<file path="config.mk">
export PLATFORM = asap7
export DESIGN_NAME = uart_rx
export DESIGN_NICKNAME = d
export VERILOG_FILES = /design/src/rtl/uart_pkg.sv /design/src/rtl/sync_fifo.sv /design/src/rtl/uart_rx.sv
export SDC_FILE = /design/constraint.sdc
export NUM_CORES = 1
export LEC_CHECK = 0
export ABC_AREA = 0
export BUFFER_PORTS_ARGS = -buffer_cell BUFx4_ASAP7_75t_R
export CAP_MARGIN = 10
export CORE_ASPECT_RATIO = 1.2
export CORE_MARGIN = 1
export CORE_UTILIZATION = 35
export CORNER = TC
export CTS_CLUSTER_DIAMETER = 25
export DETAILED_ROUTE_END_ITERATION = 6
export MAX_ROUTING_LAYER = M5
export PLACE_DENSITY_LB_ADDON = 0.2
export SYNTH_ARGS = -nofsm -noshare
export SYNTH_HDL_FRONTEND = slang
export SYNTH_SLANG_ARGS = --single-unit
</file>
<file path="constraint.sdc">
# times in ps, capacitances in fF
create_clock -name clk_i -period 340 [get_ports clk_i]
set_input_delay 17 -clock clk_i [delete_from_list [all_inputs] [get_ports clk_i]]
set_output_delay 17 -clock clk_i [all_outputs]
set_load 5 [all_outputs]
</file>
<file path="src/rtl/uart_pkg.sv">
// rtl/uart_pkg.sv - shared UART types and helpers
package uart_pkg;

  typedef enum logic [1:0] {
    PAR_NONE = 2'd0,
    PAR_ODD  = 2'd1,
    PAR_EVEN = 2'd2
  } parity_e;

  typedef enum logic [2:0] {
    IDLE   = 3'd0,
    START  = 3'd1,
    DATA   = 3'd2,
    PARITY = 3'd3,
    STOP   = 3'd4
  } rx_state_e;

  function automatic int clks_per_bit(input int freq, input int baud);
    return freq / baud;
  endfunction

endpackage

</file>
<file path="src/rtl/sync_fifo.sv">
// rtl/sync_fifo.sv - synchronous FIFO with a registered head entry
module sync_fifo #(
  parameter int WIDTH = 8,
  parameter int DEPTH = 4
) (
  input  logic             clk_i,
  input  logic             rst_i,
  input  logic             push_i,
  input  logic [WIDTH-1:0] push_data_i,
  input  logic             pop_i,
  output logic [WIDTH-1:0] head_o,
  output logic             empty_o,
  output logic             full_o
);

  localparam int AW = (DEPTH > 1) ? $clog2(DEPTH) : 1;

  logic [WIDTH-1:0] r_mem [DEPTH];
  logic [AW-1:0]    r_wr_ptr;
  logic [AW-1:0]    r_rd_ptr;
  logic [AW:0]      r_count;
  logic [WIDTH-1:0] r_head;
  logic             r_empty;

  logic [AW-1:0]    w_rd_ptr_n;
  logic [AW:0]      w_count_n;
  logic [WIDTH-1:0] w_head_n;
  logic             w_do_pop;
  logic             w_do_push;

  assign full_o    = (r_count == (AW+1)'(DEPTH));
  assign empty_o   = r_empty;
  assign head_o    = r_head;
  assign w_do_pop  = pop_i & ~r_empty;
  // A full FIFO still takes a push when the head leaves in the same cycle.
  assign w_do_push = push_i & (~full_o | w_do_pop);

  // Next read pointer, occupancy and head; a push into an emptying FIFO bypasses memory.
  always_comb begin
    w_rd_ptr_n = r_rd_ptr + AW'(w_do_pop);
    w_count_n  = r_count + (AW+1)'(w_do_push) - (AW+1)'(w_do_pop);
    w_head_n   = r_mem[w_rd_ptr_n];
    if (w_count_n == '0) begin
      w_head_n = '0;
    end else if (w_do_push && (r_count == (AW+1)'(w_do_pop))) begin
      w_head_n = push_data_i;
    end
  end

  // Storage array; contents are don't-care until written.
  always_ff @(posedge clk_i) begin
    if (w_do_push) begin
      r_mem[r_wr_ptr] <= push_data_i;
    end
  end

  // Pointers, occupancy and the registered head entry.
  always_ff @(posedge clk_i) begin
    if (rst_i) begin
      r_wr_ptr <= '0;
      r_rd_ptr <= '0;
      r_count  <= '0;
      r_head   <= '0;
      r_empty  <= 1'b1;
    end else begin
      if (w_do_push) begin
        r_wr_ptr <= r_wr_ptr + AW'(1);
      end
      r_rd_ptr <= w_rd_ptr_n;
      r_count  <= w_count_n;
      r_head   <= w_head_n;
      r_empty  <= (w_count_n == '0);
    end
  end

endmodule

</file>
<file path="src/rtl/uart_rx.sv">
// rtl/uart_rx.sv - UART receiver with output FIFO; UART_RX_MAJORITY_EN selects 3-sample voting
module uart_rx
  import uart_pkg::*;
#(
  parameter int FREQ       = 460800,
  parameter int BAUD       = 115200,
  parameter int DATA_BITS  = 8,
  parameter int PARITY     = 0,
  parameter int STOP_BITS  = 1,
  parameter int FIFO_DEPTH = 4
) (
  input  logic                 clk_i,
  input  logic                 rst_i,
  input  logic                 uart_rx_i,
  output logic [DATA_BITS-1:0] data_o,
  output logic                 frame_err_o,
  output logic                 parity_err_o,
  output logic                 valid_o,
  input  logic                 ready_i,
  output logic                 overrun_o,
  output logic                 busy_o
);

  localparam int CPB = clks_per_bit(FREQ, BAUD);
  localparam int MID = CPB / 2;
  localparam int CW  = $clog2(CPB);
`ifdef UART_RX_MAJORITY_EN
  localparam int SAMP = MID + 1;
`else
  localparam int SAMP = MID;
`endif
  localparam logic PAR_EN  = (PARITY != int'(PAR_NONE));
  localparam logic PAR_EXP = (PARITY == int'(PAR_ODD));

  generate
    if (CPB < 4 || DATA_BITS < 5 || DATA_BITS > 9 || PARITY < 0 || PARITY > 2 ||
        STOP_BITS < 1 || STOP_BITS > 2 || FIFO_DEPTH < 2 ||
        (FIFO_DEPTH & (FIFO_DEPTH - 1)) != 0) begin : g_bad_param
      $error("uart_rx: illegal parameter set");
    end
  endgenerate

  typedef struct packed {
    logic                 parity_err;
    logic                 frame_err;
    logic [DATA_BITS-1:0] data;
  } rx_entry_t;

  rx_state_e            r_state;
  rx_state_e            w_state_n;
  logic                 r_sync1;
  logic                 r_sync2;
  logic                 r_sync3;
  logic [CW-1:0]        r_cnt;
  logic [3:0]           r_bit_idx;
  logic                 r_stop_idx;
  logic [DATA_BITS-1:0] r_data;
  logic                 r_ferr;
  logic                 r_par;
  logic                 r_overrun;

  logic                 w_fall;
  logic                 w_bit;
  logic                 w_sample;
  logic                 w_last_stop;
  logic                 w_push;
  rx_entry_t            w_entry;
  rx_entry_t            w_head;
  logic                 w_empty;
  logic                 w_full;

  // Two-flop synchroniser plus a delayed copy for falling-edge detection.
  always_ff @(posedge clk_i) begin
    if (rst_i) begin
      r_sync1 <= 1'b1;
      r_sync2 <= 1'b1;
      r_sync3 <= 1'b1;
    end else begin
      r_sync1 <= uart_rx_i;
      r_sync2 <= r_sync1;
      r_sync3 <= r_sync2;
    end
  end

  assign w_fall = r_sync3 & ~r_sync2;

`ifdef UART_RX_MAJORITY_EN
  logic r_maj_a;
  logic r_maj_b;

  // Capture the two early votes; the third is the live sample at the decision point.
  always_ff @(posedge clk_i) begin
    if (rst_i) begin
      r_maj_a <= 1'b1;
      r_maj_b <= 1'b1;
    end else begin
      if (r_cnt == CW'(MID - 1)) r_maj_a <= r_sync2;
      if (r_cnt == CW'(MID))     r_maj_b <= r_sync2;
    end
  end

  assign w_bit = (r_maj_a & r_maj_b) | (r_maj_a & r_sync2) | (r_maj_b & r_sync2);
`else
  assign w_bit = r_sync2;
`endif

  assign w_sample    = (r_cnt == CW'(SAMP));
  assign w_last_stop = (STOP_BITS == 1) ? 1'b1 : r_stop_idx;

  // Bit-period counter; held at zero while idle so each frame starts aligned to its edge.
  always_ff @(posedge clk_i) begin
    if (rst_i || r_state == IDLE) begin
      r_cnt <= '0;
    end else if (r_cnt == CW'(CPB - 1)) begin
      r_cnt <= '0;
    end else begin
      r_cnt <= r_cnt + CW'(1);
    end
  end

  // State register.
  always_ff @(posedge clk_i) begin
    if (rst_i) r_state <= IDLE;
    else       r_state <= w_state_n;
  end

  // Next-state logic; the push fires on the last stop-bit sample without waiting for bit end.
  always_comb begin
    w_state_n = r_state;
    w_push    = 1'b0;
    case (r_state)
      IDLE: begin
        if (w_fall) w_state_n = START;
      end
      START: begin
        if (w_sample) w_state_n = w_bit ? IDLE : DATA;
      end
      DATA: begin
        if (w_sample && r_bit_idx == 4'(DATA_BITS - 1)) begin
          w_state_n = PAR_EN ? uart_pkg::PARITY : STOP;
        end
      end
      uart_pkg::PARITY: begin
        if (w_sample) w_state_n = STOP;
      end
      STOP: begin
        if (w_sample && w_last_stop) begin
          w_push    = 1'b1;
          w_state_n = IDLE;
        end
      end
      default: w_state_n = IDLE;
    endcase
  end

  // Frame datapath: shift in data LSB first, capture parity, accumulate stop-bit errors.
  always_ff @(posedge clk_i) begin
    if (rst_i) begin
      r_data     <= '0;
      r_bit_idx  <= '0;
      r_stop_idx <= 1'b0;
      r_ferr     <= 1'b0;
      r_par      <= 1'b0;
    end else begin
      case (r_state)
        START: begin
          r_bit_idx  <= '0;
          r_stop_idx <= 1'b0;
          r_ferr     <= 1'b0;
        end
        DATA: begin
          if (w_sample) begin
            r_data    <= {w_bit, r_data[DATA_BITS-1:1]};
            r_bit_idx <= r_bit_idx + 4'd1;
          end
        end
        uart_pkg::PARITY: begin
          if (w_sample) r_par <= w_bit;
        end
        STOP: begin
          if (w_sample) begin
            r_ferr     <= r_ferr | ~w_bit;
            r_stop_idx <= 1'b1;
          end
        end
        default: ;
      endcase
    end
  end

  // Entry assembled from the live last stop sample so the push needs no extra cycle.
  always_comb begin
    w_entry            = '0;
    w_entry.data       = r_data;
    w_entry.frame_err  = r_ferr | ~w_bit;
    w_entry.parity_err = PAR_EN & ((^r_data ^ r_par) != PAR_EXP);
  end

  sync_fifo #(
    .WIDTH (DATA_BITS + 2),
    .DEPTH (FIFO_DEPTH)
  ) u_fifo (
    .clk_i       (clk_i),
    .rst_i       (rst_i),
    .push_i      (w_push),
    .push_data_i (w_entry),
    .pop_i       (ready_i),
    .head_o      (w_head),
    .empty_o     (w_empty),
    .full_o      (w_full)
  );

  // Overrun pulse: a frame completed into a full FIFO that is not draining this cycle.
  always_ff @(posedge clk_i) begin
    if (rst_i) r_overrun <= 1'b0;
    else       r_overrun <= w_push & w_full & ~(~w_empty & ready_i);
  end

  assign data_o       = w_head.data;
  assign frame_err_o  = w_head.frame_err;
  assign parity_err_o = w_head.parity_err;
  assign valid_o      = ~w_empty;
  assign overrun_o    = r_overrun;
  assign busy_o       = (r_state != IDLE);

endmodule

</file>
After elaboration in Yosys (flattened, before gate mapping)
Memory sizes are Yosys's and may differ from the RTL's.
Index checks and enable logic that the tools add are counted.
- bits in registers: 40
- bits in writable memories: 36
- input bits: 4
- memories: 1
- word-level logic and storage cells: 79
- muxes and demuxes: 16
- reduce and logical (&&, ||, !) cells: 15
- equality and inequality tests: 15
- add/subtract/negate cells: 6
- bitwise logic cells: 11
- memories (name ; depth ; bits a word ; rd ports ; clocked after memory_dff ; write ports ; RTL line ; text):
    u_fifo.r_mem ; 4 ; 9 ; 1 ; 0 ; 1 ; sync_fifo.sv:18 ; logic [WIDTH-1:0] r_mem [DEPTH];
- operator list (cell ; count):
    $mux 3 ; 5
    $pmux 3 s5 ; 1
    $ne 2x2->1 const B ; 6
    $mux 9 ; 1
    $pmux 4 s2 ; 1
    $eq 3x2->1 const B ; 2
    $eq 3x3->1 const B ; 2
    $logic_not 3->1 ; 2
    $reduce_and 2->1 ; 3
    $and 1x1->1 ; 5
    $mux 1 ; 5
    $reduce_and 5->1 ; 1
    $add 2x1->2 const B ; 2
    $add 4x1->4 const B ; 1
    $eq 2x2->1 const B ; 2
    $eq 4x3->1 const B ; 1
    $mux 4 ; 1
    $not 1->1 ; 4
    $reduce_bool 2->1 ; 2
    $reduce_or 2->1 ; 2
    $add 3x1->3 ; 1
    $eq 3x1->1 ; 1
    $eq 3x1->1 const B ; 1
    $reduce_bool 3->1 ; 1
    8 further kinds ; 10

Longest topological paths before layout
Gate-level depths: netlist of run 1.
- word-level depth: 8
- gate-level depth with buffers: 9
- mapped depth without buffers: 8

Modules after synthesis
From an unflattened synthesis of run 1, not the netlist that was laid out.
- cells, all modules: 404
- area total of the unflattened synthesis: 54.398 um2
- by module, submodules not included (module ; cells an instance ; times used ; sequential area each (um2) ; area an instance (um2)):
    sync_fifo ; 293 ; 1 ; 16.913 ; 39.468
    uart_rx ; 111 ; 1 ; 6.415 ; 14.930

Worst setup path before layout of run 1
OpenSTA, ideal clock, no wires.
- path kind: reg-to-reg
- start point: register u_fifo.r_empty, in the netlist u_fifo.empty_o
- end point: register u_fifo.r_head[0], in the netlist u_fifo.head_o[0]
- cell stages (with the launch flop): 9
- setup slack: -27.2 ps
- data arrival time: 347.0 ps
- path buffers: 0
- setup time: 20.1 ps
- clock period less this slack: 367.2 ps
- data required time: 319.9 ps
- cell sequence: DFFHQNx1 -> AND2x2 -> XNOR2x2 -> AND2x2 -> FAx1 -> XNOR2x2 -> XNOR2x2 -> OA31x2 -> OA211x2
- cells in the longest elaborated chain, start to end: 8
- elaborated cells on any way between the ends: 13
- RTL lines (item ; RTL line ; text):
    from (decl) ; sync_fifo.sv:23 ; logic r_empty;
    from (signal assigned) ; sync_fifo.sv:72 ; r_empty <= (w_count_n == '0);
    $not 1->1 * ; sync_fifo.sv:34 ; assign w_do_pop = pop_i & ~r_empty;
    $and 1x1->1 * ; sync_fifo.sv:34 ;
    $or 1x1->1 ; sync_fifo.sv:36 ; assign w_do_push = push_i & (~full_o | w_do_pop);
    $and 1x1->1 ; sync_fifo.sv:36 ;
    $add 3x1->3 ; sync_fifo.sv:41 ; w_count_n = r_count + (AW+1)'(w_do_push) - (AW+1)'(w_do_pop);
    $sub 3x1->3 ; sync_fifo.sv:41 ;
    $logic_not 3->1 ; sync_fifo.sv:43 ; if (w_count_n == '0) begin
    $reduce_or 2->1 (no line) ; -- ;
    to (signal assigned) ; sync_fifo.sv:71 ; r_head <= w_head_n;
    to (decl) ; sync_fifo.sv:22 ; logic [WIDTH-1:0] r_head;
Every way passes the cells marked *; elsewhere a longest branch is shown, timed or not.
A chain may end at the register's enable or synchronous reset.

Worst setup path after layout of run 1
- start point: register u_fifo.r_empty, in the netlist u_fifo.empty_o
- end point: register u_fifo.r_head[1], in the netlist u_fifo.head_o[1]
Same word-level chain as after synthesis.

==> results of run 1 <==
[cell usage after synthesis (2+ instances only)]
cell	number	area, µm²
OA211x2	18	2.10
AND3x1	17	1.49
OA21x2	25	2.55
OR2x2	7	0.612
AND4x1	2	0.204
NOR2x1	11	0.962
INVx1	39	1.71
AO21x1	22	1.92
AOI21x1	18	2.10
BUFx2	13	0.948
XNOR2x2	6	0.962
AND2x2	27	2.36
OR3x1	7	0.612
OAI22x1	8	1.17
OR4x1	6	0.612
BUFx6f	7	1.02
NAND2x1	48	4.20
OAI21x1	5	0.583
DFFHQNx1	75	21.9
[power breakdown]
group          internal [µW]  total, µW  switching [µW]  leakage [µW]
logic                   73.9        162            88.5        0.0377
clock network            109        200            91.4       0.00269
registers                284        293            8.68        0.0164
total                    467        656             189        0.0568
[path summary, 6_finish.rpt]
check,to,slack [ps],cells after the start
max,u_fifo.head_o[1],13,8
min,u_fifo.r_rd_ptr[1],15,5
max reg2reg,u_fifo.head_o[1],13,8
min reg2reg,r_sync2,46,1
[layer usage]
metal,GRT usage,share of wire,up-vias
M1,-,-,1309
M2,0.131,0.42,1712
M3,0.121,0.51,85
M4,0.0156,0.043,19
M5,0.0185,0.020,0
M6,-,0,0
M7,-,0,-
[cells by family (layout without fill, tap and decap cells)]
logic type | Yosys count | count (layout) | share of synthesized area
xor gates and xnor gates | 7 | 7 | 0.0223
adders and majority gates | 1 | 1 | 0.00405
DFF | 75 | 75 | 0.434
and+or+nand+nor | 131 | 131 | 0.238
buffers and inverters | 61 | 92 | 0.0794
AOI/OAI and AO/OA | 100 | 101 | 0.221
other | 1 | 1 | 0.000869
[layout make-up]
type                    count  area (µm²)  share of cell area
clock buffers              13        1.88              0.0332
multi-input cells         240        24.7               0.436
well taps                  96        2.80              0.0494
inverters                  40        1.78              0.0314
clock inverters             2       0.146             0.00257
repair buffers             37        3.38              0.0597
flip-flops and latches     75        21.9               0.386
tie cells                   1      0.0437            0.000772
[through the flow]
step | TNS (ps) | setup WS (ps) | std cells | area, µm²
after floorplan | -67.8 | -7.53 | 376 | 50.4
after global placement | 0 | 11.4 | 482 | 53.9
after detailed placement | 0 | 5.35 | 482 | 53.9
after CTS | 0 | 5.92 | 502 | 56.3
after global routing | 0 | 5.63 | 504 | 56.6
final | 0 | 12.6 | 504 | 56.6
[timing repair]
item                       in CTS  in global routing
resized for setup               0                  1
hold buffers                    5                  0
setup endpoints to repair       0                  9
hold endpoints to repair        9                  0
setup buffers                   0                  1
[state kept, by name, summed over array words and instances, names as in the netlist, 2 cells and up]
| name | flops |
|---|---|
| r_bit_idx | 4 |
| u_fifo.head_o | 9 |
| u_fifo.r_mem | 36 |
| r_cnt | 2 |
| r_data | 8 |
| u_fifo.r_count | 3 |
| u_fifo.r_wr_ptr | 2 |
| u_fifo.r_rd_ptr | 2 |
| r_state | 3 |
[worst max-delay path, delay by kind of cell, from the launching register on]
| family | cells | cell delay, ps |
|---|---|---|
| adders and majority gates | 1 | 26 |
| DFF | 1 | 61 |
| and+or+nand+nor | 2 | 47 |
| AOI/OAI and AO/OA | 2 | 68 |
| xor gates and xnor gates | 3 | 112 |
==> implementation parameters, run 1 <==
Parameter                              Value

Worst setup path
  Crit Path Category ... flop to flop
  Worst path slowest cell ... DFFHQNx2
  Critical Path Start Type ... flop
  Launch point of the critical path ... u_fifo.empty_o
  Worst endpoint data arrival time ... 379 ps
  Critical R2R Launch ... u_fifo.empty_o
  Ordered list of cells on the worst path ... AND2x4 > XNOR2x2 > AND2x2 > FAx1 > XNOR2x2 > XNOR2x2 > OA31x2 > OA211x2
  Required time at the endpoint of the critical path ... 391 ps
  Crit path largest cell delay ... 61 ps
  Crit-path most repeated cell ... XNOR2x2
  Max Fanout on Critical Path ... 5
  Worst setup EP type ... flop

Detailed routing
  Routed wire length on M3 ... 467 µm
  Average wire per standard cell ... 1.81 µm
  DRC ... 0
  Vias/cell ... 6.20
  Length of routed wiring on M2 ... 383 µm
  1st-iter DRT viols ... 69
  Remaining antenna violation count ... 0
  M4 WL ... 39 µm
  DRT Wirelength ... 910 µm
  Number of optimization iterations in the first detailed-route pass ... 4
  Via count ... 3125

Placed design
  Gpl congestion ... 0.540
  Port Buffer Count ... 15
  Sum of net half-perimeters after detailed placement ... 622 µm

Layout
  Fraction of layout cells with a size suffix above 1 ... 0.353
  Final core area utilization ... 0.401
  Most frequent standard cell in the layout excluding fill and tap cells ... DFFHQNx1
  Number of filler cells placed in the layout ... 682
  Area grow syn2layout ... 12.5%
  Number of antenna cells inserted ... 0
  Top library cells by usage in the layout, fill and taps aside ... DFFHQNx1, NAND2x1, INVx1
  Net count of the finished layout ... 409

Floorplan
  Number of top-level design ports ... 17
  Site Rows ... 48
  Die boundary height ... 15.1 µm
  Initial Util ... 0.356
  Horizontal die dimension ... 12.9 µm
  Overall die area ... 196 µm²
  Core Footprint ... 141 µm²

Pwr
  Power per Cell Area ... 11600 nW/µm²
  Final Total Pwr ... 656 µW
  Leakage ... 0.0568 µW
  Worst IR drop on VDD ... 3960 µV

Min path
  Type of the worst min-delay path ... input port to flop
  Origin of the worst min-delay path ... rst_i

STA
  Maximum clock rate ... 3.05 GHz
  Pins Over Slew Limit ... 0
  Share of the clock period used by the worst path ... 0.963
  Count of final setup violators ... 0
  Final Hold Fails ... 0
  Slew headroom ... 0.640
  Final Critical Period ... 327 ps
  Worst-Margin Slew ... 115 ps
  Unrepaired setup endpoints after global routing ... false
  Layout Skew ... 4.36 ps
  Worst Hold Margin ... 15.5 ps

Synthesis
  Synth async-reset ratio ... 0
  Register bit count reported by yosys ... 75
  Most used DFF post-synth ... DFFHQNx1
  Area of the mapped netlist ... 50.3 µm²
  Share of the yosys chip area belonging to registers ... 0.434
  Synth warnings ... 1
  Syn Area/Cell ... 0.134 µm²
  Post-Synthesis Net Count ... 381
  Post-Syn Instances ... 376
  Distinct cells, synth ... 34

Global route
  Overall routing resource usage ... 0.0768
  First-pass GRT wire length ... 1.44 mm
  Total global routing overflow ... 0
  Via count of the first global-routing pass ... 2925
  Maximum number of pins on one net before global-route repair ... 21

Clocking
  Total CTS buffers ... 9
  Count of clock tree sinks ... 75
  Clock tree from TritonCTS ... done
  Maximum clock path buffer count ... 2
  Clock input transition at the sequential cells of the worst setup and hold paths ... 23 ps
  Count of H-tree levels built during CTS ... 3
  Clock network latency to the later pin of the worst-skew pair ... 63 ps
  Clock root buffer ... BUFx4

Job
  Max Cap Viol ... 0

Outcome
  Result of the run ... finished clean
(Power assumes the default switching activity.)
==> inputs of run 2 (changes only) <==
Settings changed: ABC_AREA 0 to 1.
==> implementation parameters, run 2 <==
Parameter                              Value

Worst setup path
  Reg-to-Reg End ... u_fifo.head_o[5] (was u_fifo.head_o[1])
  Crit-path most repeated cell ... NOR2x1 (was XNOR2x2)
  Worst path slowest cell ... DFFHQNx1 (was DFFHQNx2)
  Critical Path Start Type ... flop (unchanged)
  Worst-case register-to-register setup slack ... 21 ps (was 13 ps)
  Kind of cell adding the most delay to the critical path ... simple AND/OR/NAND/NOR gates (was XOR/XNOR gates)
  Ordered list of cells on the worst path ... NAND2x1 > INVx2 > NAND2x2 > NOR2x1 > FAx1 > XNOR2x2 > AOI21x1 > BUFx5 > OAI21x1 > NOR2x1 (was AND2x4 > XNOR2x2 > AND2x2 > FAx1 > XNOR2x2 > XNOR2x2 > OA31x2 > OA211x2)
  Worst setup EP type ... flop (unchanged)
  Crit Path Category ... flop to flop (unchanged)
  Stages on the worst setup path ... 10 (was 8)
  Sum of buffers and inverters on the critical path ... 2 (was 0)
  Depth of the most critical reg-to-reg path ... 10 (was 8)
  Max Fanout on Critical Path ... 10 (was 5)
  Critical R2R Launch ... r_cnt[0] (was u_fifo.empty_o)
  Crit path largest cell delay ... 64 ps (was 61 ps)
  Required time at the endpoint of the critical path ... 390 ps (was 391 ps)
  Worst endpoint data arrival time ... 369 ps (was 379 ps)

Clocking
  Maximum clock path buffer count ... 2 (unchanged)
  Count of H-tree levels built during CTS ... 3 (unchanged)
  Clock root buffer ... BUFx4 (unchanged)
  Clock input transition at the sequential cells of the worst setup and hold paths ... 24 ps (was 23 ps)
  Count of clock tree sinks ... 75 (unchanged)
  Clock tree from TritonCTS ... done (unchanged)
  Clock network latency to the later pin of the worst-skew pair ... 64 ps (was 63 ps)
  Total CTS buffers ... 9 (unchanged)

Synthesis
  Distinct cells, synth ... 27 (was 34)
  Share of the yosys chip area belonging to registers ... 0.377 (was 0.434)
  Synth warnings ... 1 (unchanged)
  Cell types occupying the most area after synthesis ... DFFHQNx1, OAI21x1, AOI21x1 (was DFFHQNx1, NAND2x1, OA21x2)
  Fraction of post-synthesis cell area in the top cell type by area ... 0.377 (was 0.434)
  Library cell with the highest instance count after synthesis ... DFFHQNx1 (unchanged)
  Post-Syn Instances ... 446 (was 376)
  Register bit count reported by yosys ... 75 (unchanged)
  Synth async-reset ratio ... 0 (unchanged)
  Biggest area consumer among synthesized cells ... DFFHQNx1 (unchanged)
  Syn Area/Cell ... 0.130 µm² (was 0.134 µm²)
  Leading cell types by count after synthesis ... DFFHQNx1, OAI21x1, INVx1 (was DFFHQNx1, NAND2x1, INVx1)
  Post-Synthesis Net Count ... 451 (was 381)
  Area of the mapped netlist ... 58.0 µm² (was 50.3 µm²)
  Most used DFF post-synth ... DFFHQNx1 (unchanged)

Floorplan
  Overall die area ... 221 µm² (was 196 µm²)
  Core Footprint ... 161 µm² (was 141 µm²)
  Horizontal die dimension ... 13.8 µm (was 12.9 µm)
  Die boundary height ... 16.1 µm (was 15.1 µm)
  Site Rows ... 51 (was 48)
  Number of top-level design ports ... 17 (unchanged)
  Initial Util ... 0.359 (was 0.356)

Placed design
  Gpl congestion ... 0.547 (was 0.540)
  Post-Place Worst Slack ... -0.805 ps (was 5.35 ps)
  Port Buffer Count ... 15 (unchanged)
  Sum of net half-perimeters after detailed placement ... 764 µm (was 622 µm)

Global route
  M4 capacity usage during global routing ... 0.0119 (was 0.0156)
  First-pass GRT wire length ... 1.73 mm (was 1.44 mm)
  M2 global-route usage ... 0.133 (was 0.131)
  M3 global-route usage ... 0.133 (was 0.121)
  Via count of the first global-routing pass ... 3462 (was 2925)
  Overall routing resource usage ... 0.0813 (was 0.0768)
  Total global routing overflow ... 0 (unchanged)
  Busiest metal layer after global routing ... M3 (was M2)
  Maximum number of pins on one net before global-route repair ... 21 (unchanged)

Layout
  Number of filler cells placed in the layout ... 829 (was 682)
  Number of flip-flops in the largest register ... 36 (unchanged)
  Most frequent standard cell in the layout excluding fill and tap cells ... DFFHQNx1 (unchanged)
  Area grow syn2layout ... 11.0% (was 12.5%)
  Number of antenna cells inserted ... 0 (unchanged)
  Fraction of layout cells with a size suffix above 1 ... 0.207 (was 0.353)
  Top library cells by usage in the layout, fill and taps aside ... DFFHQNx1, OAI21x1, INVx1 (was DFFHQNx1, NAND2x1, INVx1)
  Register with the most flip-flops ... u_fifo.r_mem (unchanged)
  Net count of the finished layout ... 479 (was 409)

Pwr
  Leakage ... 0.0571 µW (was 0.0568 µW)
  Power per Cell Area ... 12700 nW/µm² (was 11600 nW/µm²)
  Final Total Pwr ... 820 µW (was 656 µW)
  Worst IR drop on VDD ... 2870 µV (was 3960 µV)

Detailed routing
  Via count ... 3590 (was 3125)
  1st-iter DRT viols ... 62 (was 69)
  DRC ... 0 (unchanged)
  Number of optimization iterations in the first detailed-route pass ... 4 (unchanged)
  DRT Wirelength ... 1.06 mm (was 910 µm)
  Vias/cell ... 6.19 (was 6.20)
  Average wire per standard cell ... 1.83 µm (was 1.81 µm)
  Remaining antenna violation count ... 0 (unchanged)

STA
  Pins Over Slew Limit ... 0 (unchanged)
  Slew headroom ... 0.544 (was 0.640)
  Share of the clock period used by the worst path ... 0.937 (was 0.963)
  Worst-case setup margin in the final layout ... 21.4 ps (was 12.6 ps)
  Unrepaired setup endpoints after global routing ... false (unchanged)
  Layout Skew ... 4.28 ps (was 4.36 ps)
  Setup TNS after final layout ... 0 ps (unchanged)
  Final Hold Fails ... 0 (unchanged)
  Worst-Margin Slew ... 146 ps (was 115 ps)
  Count of final setup violators ... 0 (unchanged)
  Maximum clock rate ... 3.14 GHz (was 3.05 GHz)
  Final Critical Period ... 319 ps (was 327 ps)

Outcome
  Result of the run ... finished clean (unchanged)

Min path
  Instance count along the most critical hold path ... 4 (was 5)
  Hold EP ... u_fifo.r_count[1] (was u_fifo.r_rd_ptr[1])
  Type of the worst min-delay path ... input port to flop (unchanged)
  Origin of the worst min-delay path ... rst_i (unchanged)

Job
  Max Cap Viol ... 0 (unchanged)
run 2: changes by cell type in the layout (fill, tap and decap cells not counted), moves of 6 or more:
cell	delta
OAI21x1	+67
NOR2x1	+29
AND2x2	-20
OA211x2	-16
AOI21x1	+15
NAND3x1	+14
OA21x2	-12
AO21x1	+10
INVx1	+10
AND3x1	-9
NOR3x1	+9
OAI22x1	-8
BUFx3	+6
OR4x1	-6
run 2: what timing repair did:
action	in CTS	in global routing
setup buffers	2	3
pin swaps	1	2
setup endpoints to repair	1	9
hold endpoints to repair	8	0
resized for setup	0	2
hold buffers	6	0
run 2: power breakdown:
| group | switching [µW] | internal [µW] |
|---|---|---|
| Sequential | 12.9 | 303 |
| Combinational | 207 | 128 |
| Clock | 88.1 | 81.9 |
run 2: layer usage:
layer,part of all wire,vias to the layer above,wire length (µm)
M1,-,1502,-
M2,0.40,1956,430
M3,0.53,105,559
M4,0.039,27,42
M5,0.029,0,31
M6,0,0,0
M7,0,-,0
run 2: area by class of cell:
class                      count  area [µm²]  share of cell area
multi-input combinational    291        31.4               0.488
sequential                    75        21.9               0.340
timing repair buffer          46        4.24              0.0659
tap                          102        2.97              0.0462
inverter                      50        2.22              0.0344
clock buffer                  14        1.55              0.0240
clock inverter                 1      0.0729             0.00113
tie                            1      0.0437            0.000679
run 2: tightest hold or removal path, delay by kind of cell:
kind                   cells  cell delay, ps
and+or+nand+nor            1              14
buffers and inverters      3              62
run 2: cell families after synthesis:
logic type,count (synthesis),share of synthesized area
compound gates,152,0.286
simple gates,133,0.238
buf+inv,79,0.0807
flops,75,0.377
xor+xnor,5,0.0138
fa+ha+maj,1,0.00352
other cells,1,0.000754
run 2: worst max path at each step:
stage | from | to | slack (ps)
global route | r_cnt[1] | u_fifo.head_o[5] | 6
CTS | r_cnt[0] | u_fifo.head_o[5] | 4
detailed placement | r_cnt[0] | u_fifo.head_o[5] | -0.8
floorplan | u_fifo.empty_o | u_fifo.head_o[1] | 2
finish | r_cnt[0] | u_fifo.head_o[5] | 21
global placement | r_cnt[0] | u_fifo.head_o[5] | 8
run 2: metrics by stage:
stage	hold WS (ps)	instance area, µm²	utilization	instances
after floorplan	27.1	58.1	-	446
after global placement	46.5	61.9	0.383	554
after detailed placement	46.4	61.9	0.383	554
after CTS	13.6	64.1	0.397	577
after global routing	16.2	64.4	0.399	580
final	17.6	64.4	0.399	580
==> inputs of run 3 (changes only) <==
Settings changed: RECOVER_POWER set to 100.
==> implementation parameters, run 3 (same netlist as run 2, synthesis figures left out) <==
Parameter                              Value

Outcome
  Result of the run ... finished clean (unchanged)

Floorplan
  Site Rows ... 51 (unchanged)
  Die boundary height ... 16.1 µm (unchanged)
  Number of top-level design ports ... 17 (unchanged)
  Horizontal die dimension ... 13.8 µm (unchanged)
  Initial Util ... 0.359 (unchanged)
  Overall die area ... 221 µm² (unchanged)
  Core Footprint ... 161 µm² (unchanged)

STA
  Worst-Margin Slew ... 146 ps (about the same)
  Maximum clock rate ... 3.13 GHz (was 3.14 GHz)
  Pins Over Slew Limit ... 0 (unchanged)
  Worst-case setup margin in the final layout ... 20.5 ps (was 21.4 ps)
  Setup TNS after final layout ... 0 ps (unchanged)
  Final Hold Fails ... 0 (unchanged)
  Slew headroom ... 0.545 (was 0.544)
  Unrepaired setup endpoints after global routing ... false (unchanged)
  Count of final setup violators ... 0 (unchanged)
  Share of the clock period used by the worst path ... 0.940 (was 0.937)
  Final Critical Period ... 319 ps (about the same)
  Layout Skew ... 4.30 ps (was 4.28 ps)
  Worst Hold Margin ... 24.2 ps (was 17.6 ps)

Placed design
  Sum of net half-perimeters after detailed placement ... 764 µm (unchanged)
  Gpl congestion ... 0.547 (unchanged)
  Post-Place Worst Slack ... -0.805 ps (unchanged)
  Port Buffer Count ... 15 (unchanged)
  Number of instances in the placed design ... 554 (unchanged)

Worst setup path
  Crit Path Category ... flop to flop (unchanged)
  Worst endpoint data arrival time ... 370 ps (was 369 ps)
  Required time at the endpoint of the critical path ... 390 ps (about the same)
  Critical Path Start Type ... flop (unchanged)
  Worst setup EP type ... flop (unchanged)
  Max Fanout on Critical Path ... 10 (unchanged)

Clocking
  Maximum clock path buffer count ... 2 (unchanged)
  Clock root buffer ... BUFx4 (unchanged)
  Clock input transition at the sequential cells of the worst setup and hold paths ... 24 ps (about the same)
  Clock tree from TritonCTS ... done (unchanged)
  Clock network latency to the later pin of the worst-skew pair ... 64 ps (about the same)
  Count of clock tree sinks ... 75 (unchanged)
  Count of H-tree levels built during CTS ... 3 (unchanged)
  Total CTS buffers ... 9 (unchanged)

Min path
  Type of the worst min-delay path ... input port to flop (unchanged)

Pwr
  Leakage ... 0.0561 µW (was 0.0571 µW)
  Power per Cell Area ... 12800 nW/µm² (was 12700 nW/µm²)
  Worst IR drop on VDD ... 2860 µV (was 2870 µV)

Detailed routing
  Remaining antenna violation count ... 0 (unchanged)
  DRT Wirelength ... 1.07 mm (was 1.06 mm)
  Length of routed wiring on M2 ... 432 µm (was 430 µm)
  Routed wire length on M3 ... 561 µm (was 559 µm)
  M4 WL ... 41 µm (was 42 µm)
  1st-iter DRT viols ... 65 (was 62)
  Vias/cell ... 6.16 (was 6.19)
  Average wire per standard cell ... 1.84 µm (was 1.83 µm)
  Via count ... 3571 (was 3590)
  Number of optimization iterations in the first detailed-route pass ... 4 (unchanged)
  DRC ... 0 (unchanged)

Layout
  Top library cells by usage in the layout, fill and taps aside ... DFFHQNx1, OAI21x1, INVx1 (unchanged)
  Multi-input combinational cell area ... 31.4 µm² (unchanged)
  Register with the most flip-flops ... u_fifo.r_mem (unchanged)
  Storage element area ... 21.9 µm² (unchanged)
  Fraction of layout cells with a size suffix above 1 ... 0.205 (was 0.207)
  Number of antenna cells inserted ... 0 (unchanged)
  Number of flip-flops in the largest register ... 36 (unchanged)
  Net count of the finished layout ... 479 (unchanged)
  Most frequent standard cell in the layout excluding fill and tap cells ... DFFHQNx1 (unchanged)
  Area grow syn2layout ... 10.5% (was 11.0%)
  Final cell count without fillers ... 580 (unchanged)
  Number of filler cells placed in the layout ... 831 (was 829)
  Final core area utilization ... 0.397 (was 0.399)

Global route
  Via count of the first global-routing pass ... 3462 (unchanged)
  Total global routing overflow ... 0 (unchanged)
  First-pass GRT wire length ... 1.73 mm (unchanged)
  Overall routing resource usage ... 0.0813 (unchanged)
  Maximum number of pins on one net before global-route repair ... 21 (unchanged)

Job
  Max Cap Viol ... 0 (unchanged)
run 3: changes by cell type in the layout (fill, tap and decap cells not counted):
cell / delta
BUFx4: -1
BUFx2: +14
BUFx3: -12
INVx1: +1
INVx2: -1
BUFx6f: -1
run 3: worst paths after layout:
check,from,to,slack (ps),cells after the start
worst max-delay path,r_cnt[0],u_fifo.head_o[5],21,10
worst min-delay path,rst_i,u_fifo.r_count[1],24,4
worst max register to register,r_cnt[0],u_fifo.head_o[5],21,10
worst min register to register,r_sync1,r_sync2,46,1
run 3: layout make-up:
class	count	area share
multi-input cells	291	0.490
flip-flops and latches	75	0.341
repair buffers	46	0.0619
well taps	102	0.0464
inverters	50	0.0343
clock buffers	14	0.0241
clock inverters	1	0.00114
tie cells	1	0.000682
run 3: power by group:
group / total, µW / internal (µW) / leakage (µW) / switching [µW]
Clock: 170 / 81.9 / 0.00197 / 88.0
Combinational: 333 / 126 / 0.0376 / 206
Sequential: 315 / 303 / 0.0165 / 12.8
Total: 818 / 511 / 0.0561 / 307
run 3: what timing repair did:
item,CTS,global route
pin swaps,1,2
endpoints found under the setup margin,1,9
endpoints found under the hold margin,8,0
setup buffers,2,3
hold buffers,6,0
resized for setup,0,2
run 3: metal layers:
metal / vias up / part of all wire / global-route usage
M4: 27 / 0.038 / 0.0119
M1: 1502 / - / -
M6: 0 / 0 / -
M2: 1942 / 0.41 / 0.133
M5: 0 / 0.029 / 0.0239
M7: - / 0 / -
M3: 100 / 0.53 / 0.133
run 3: through the flow:
stage	total power (µW)	area (µm²)
after floorplan	604	58.1
after global placement	657	61.9
after detailed placement	659	61.9
after CTS	828	64.1
after global routing	849	64.1
final	818	64.1
run 3: critical path: stages (launching register included):
cell      delay, ps
DFFHQNx1         64
NAND2x1          28
INVx2            20
NAND2x2          19
NOR2x1           18
FAx1             28
XNOR2x2          46
AOI21x1          13
BUFx5            34
OAI21x1          14
NOR2x1           15
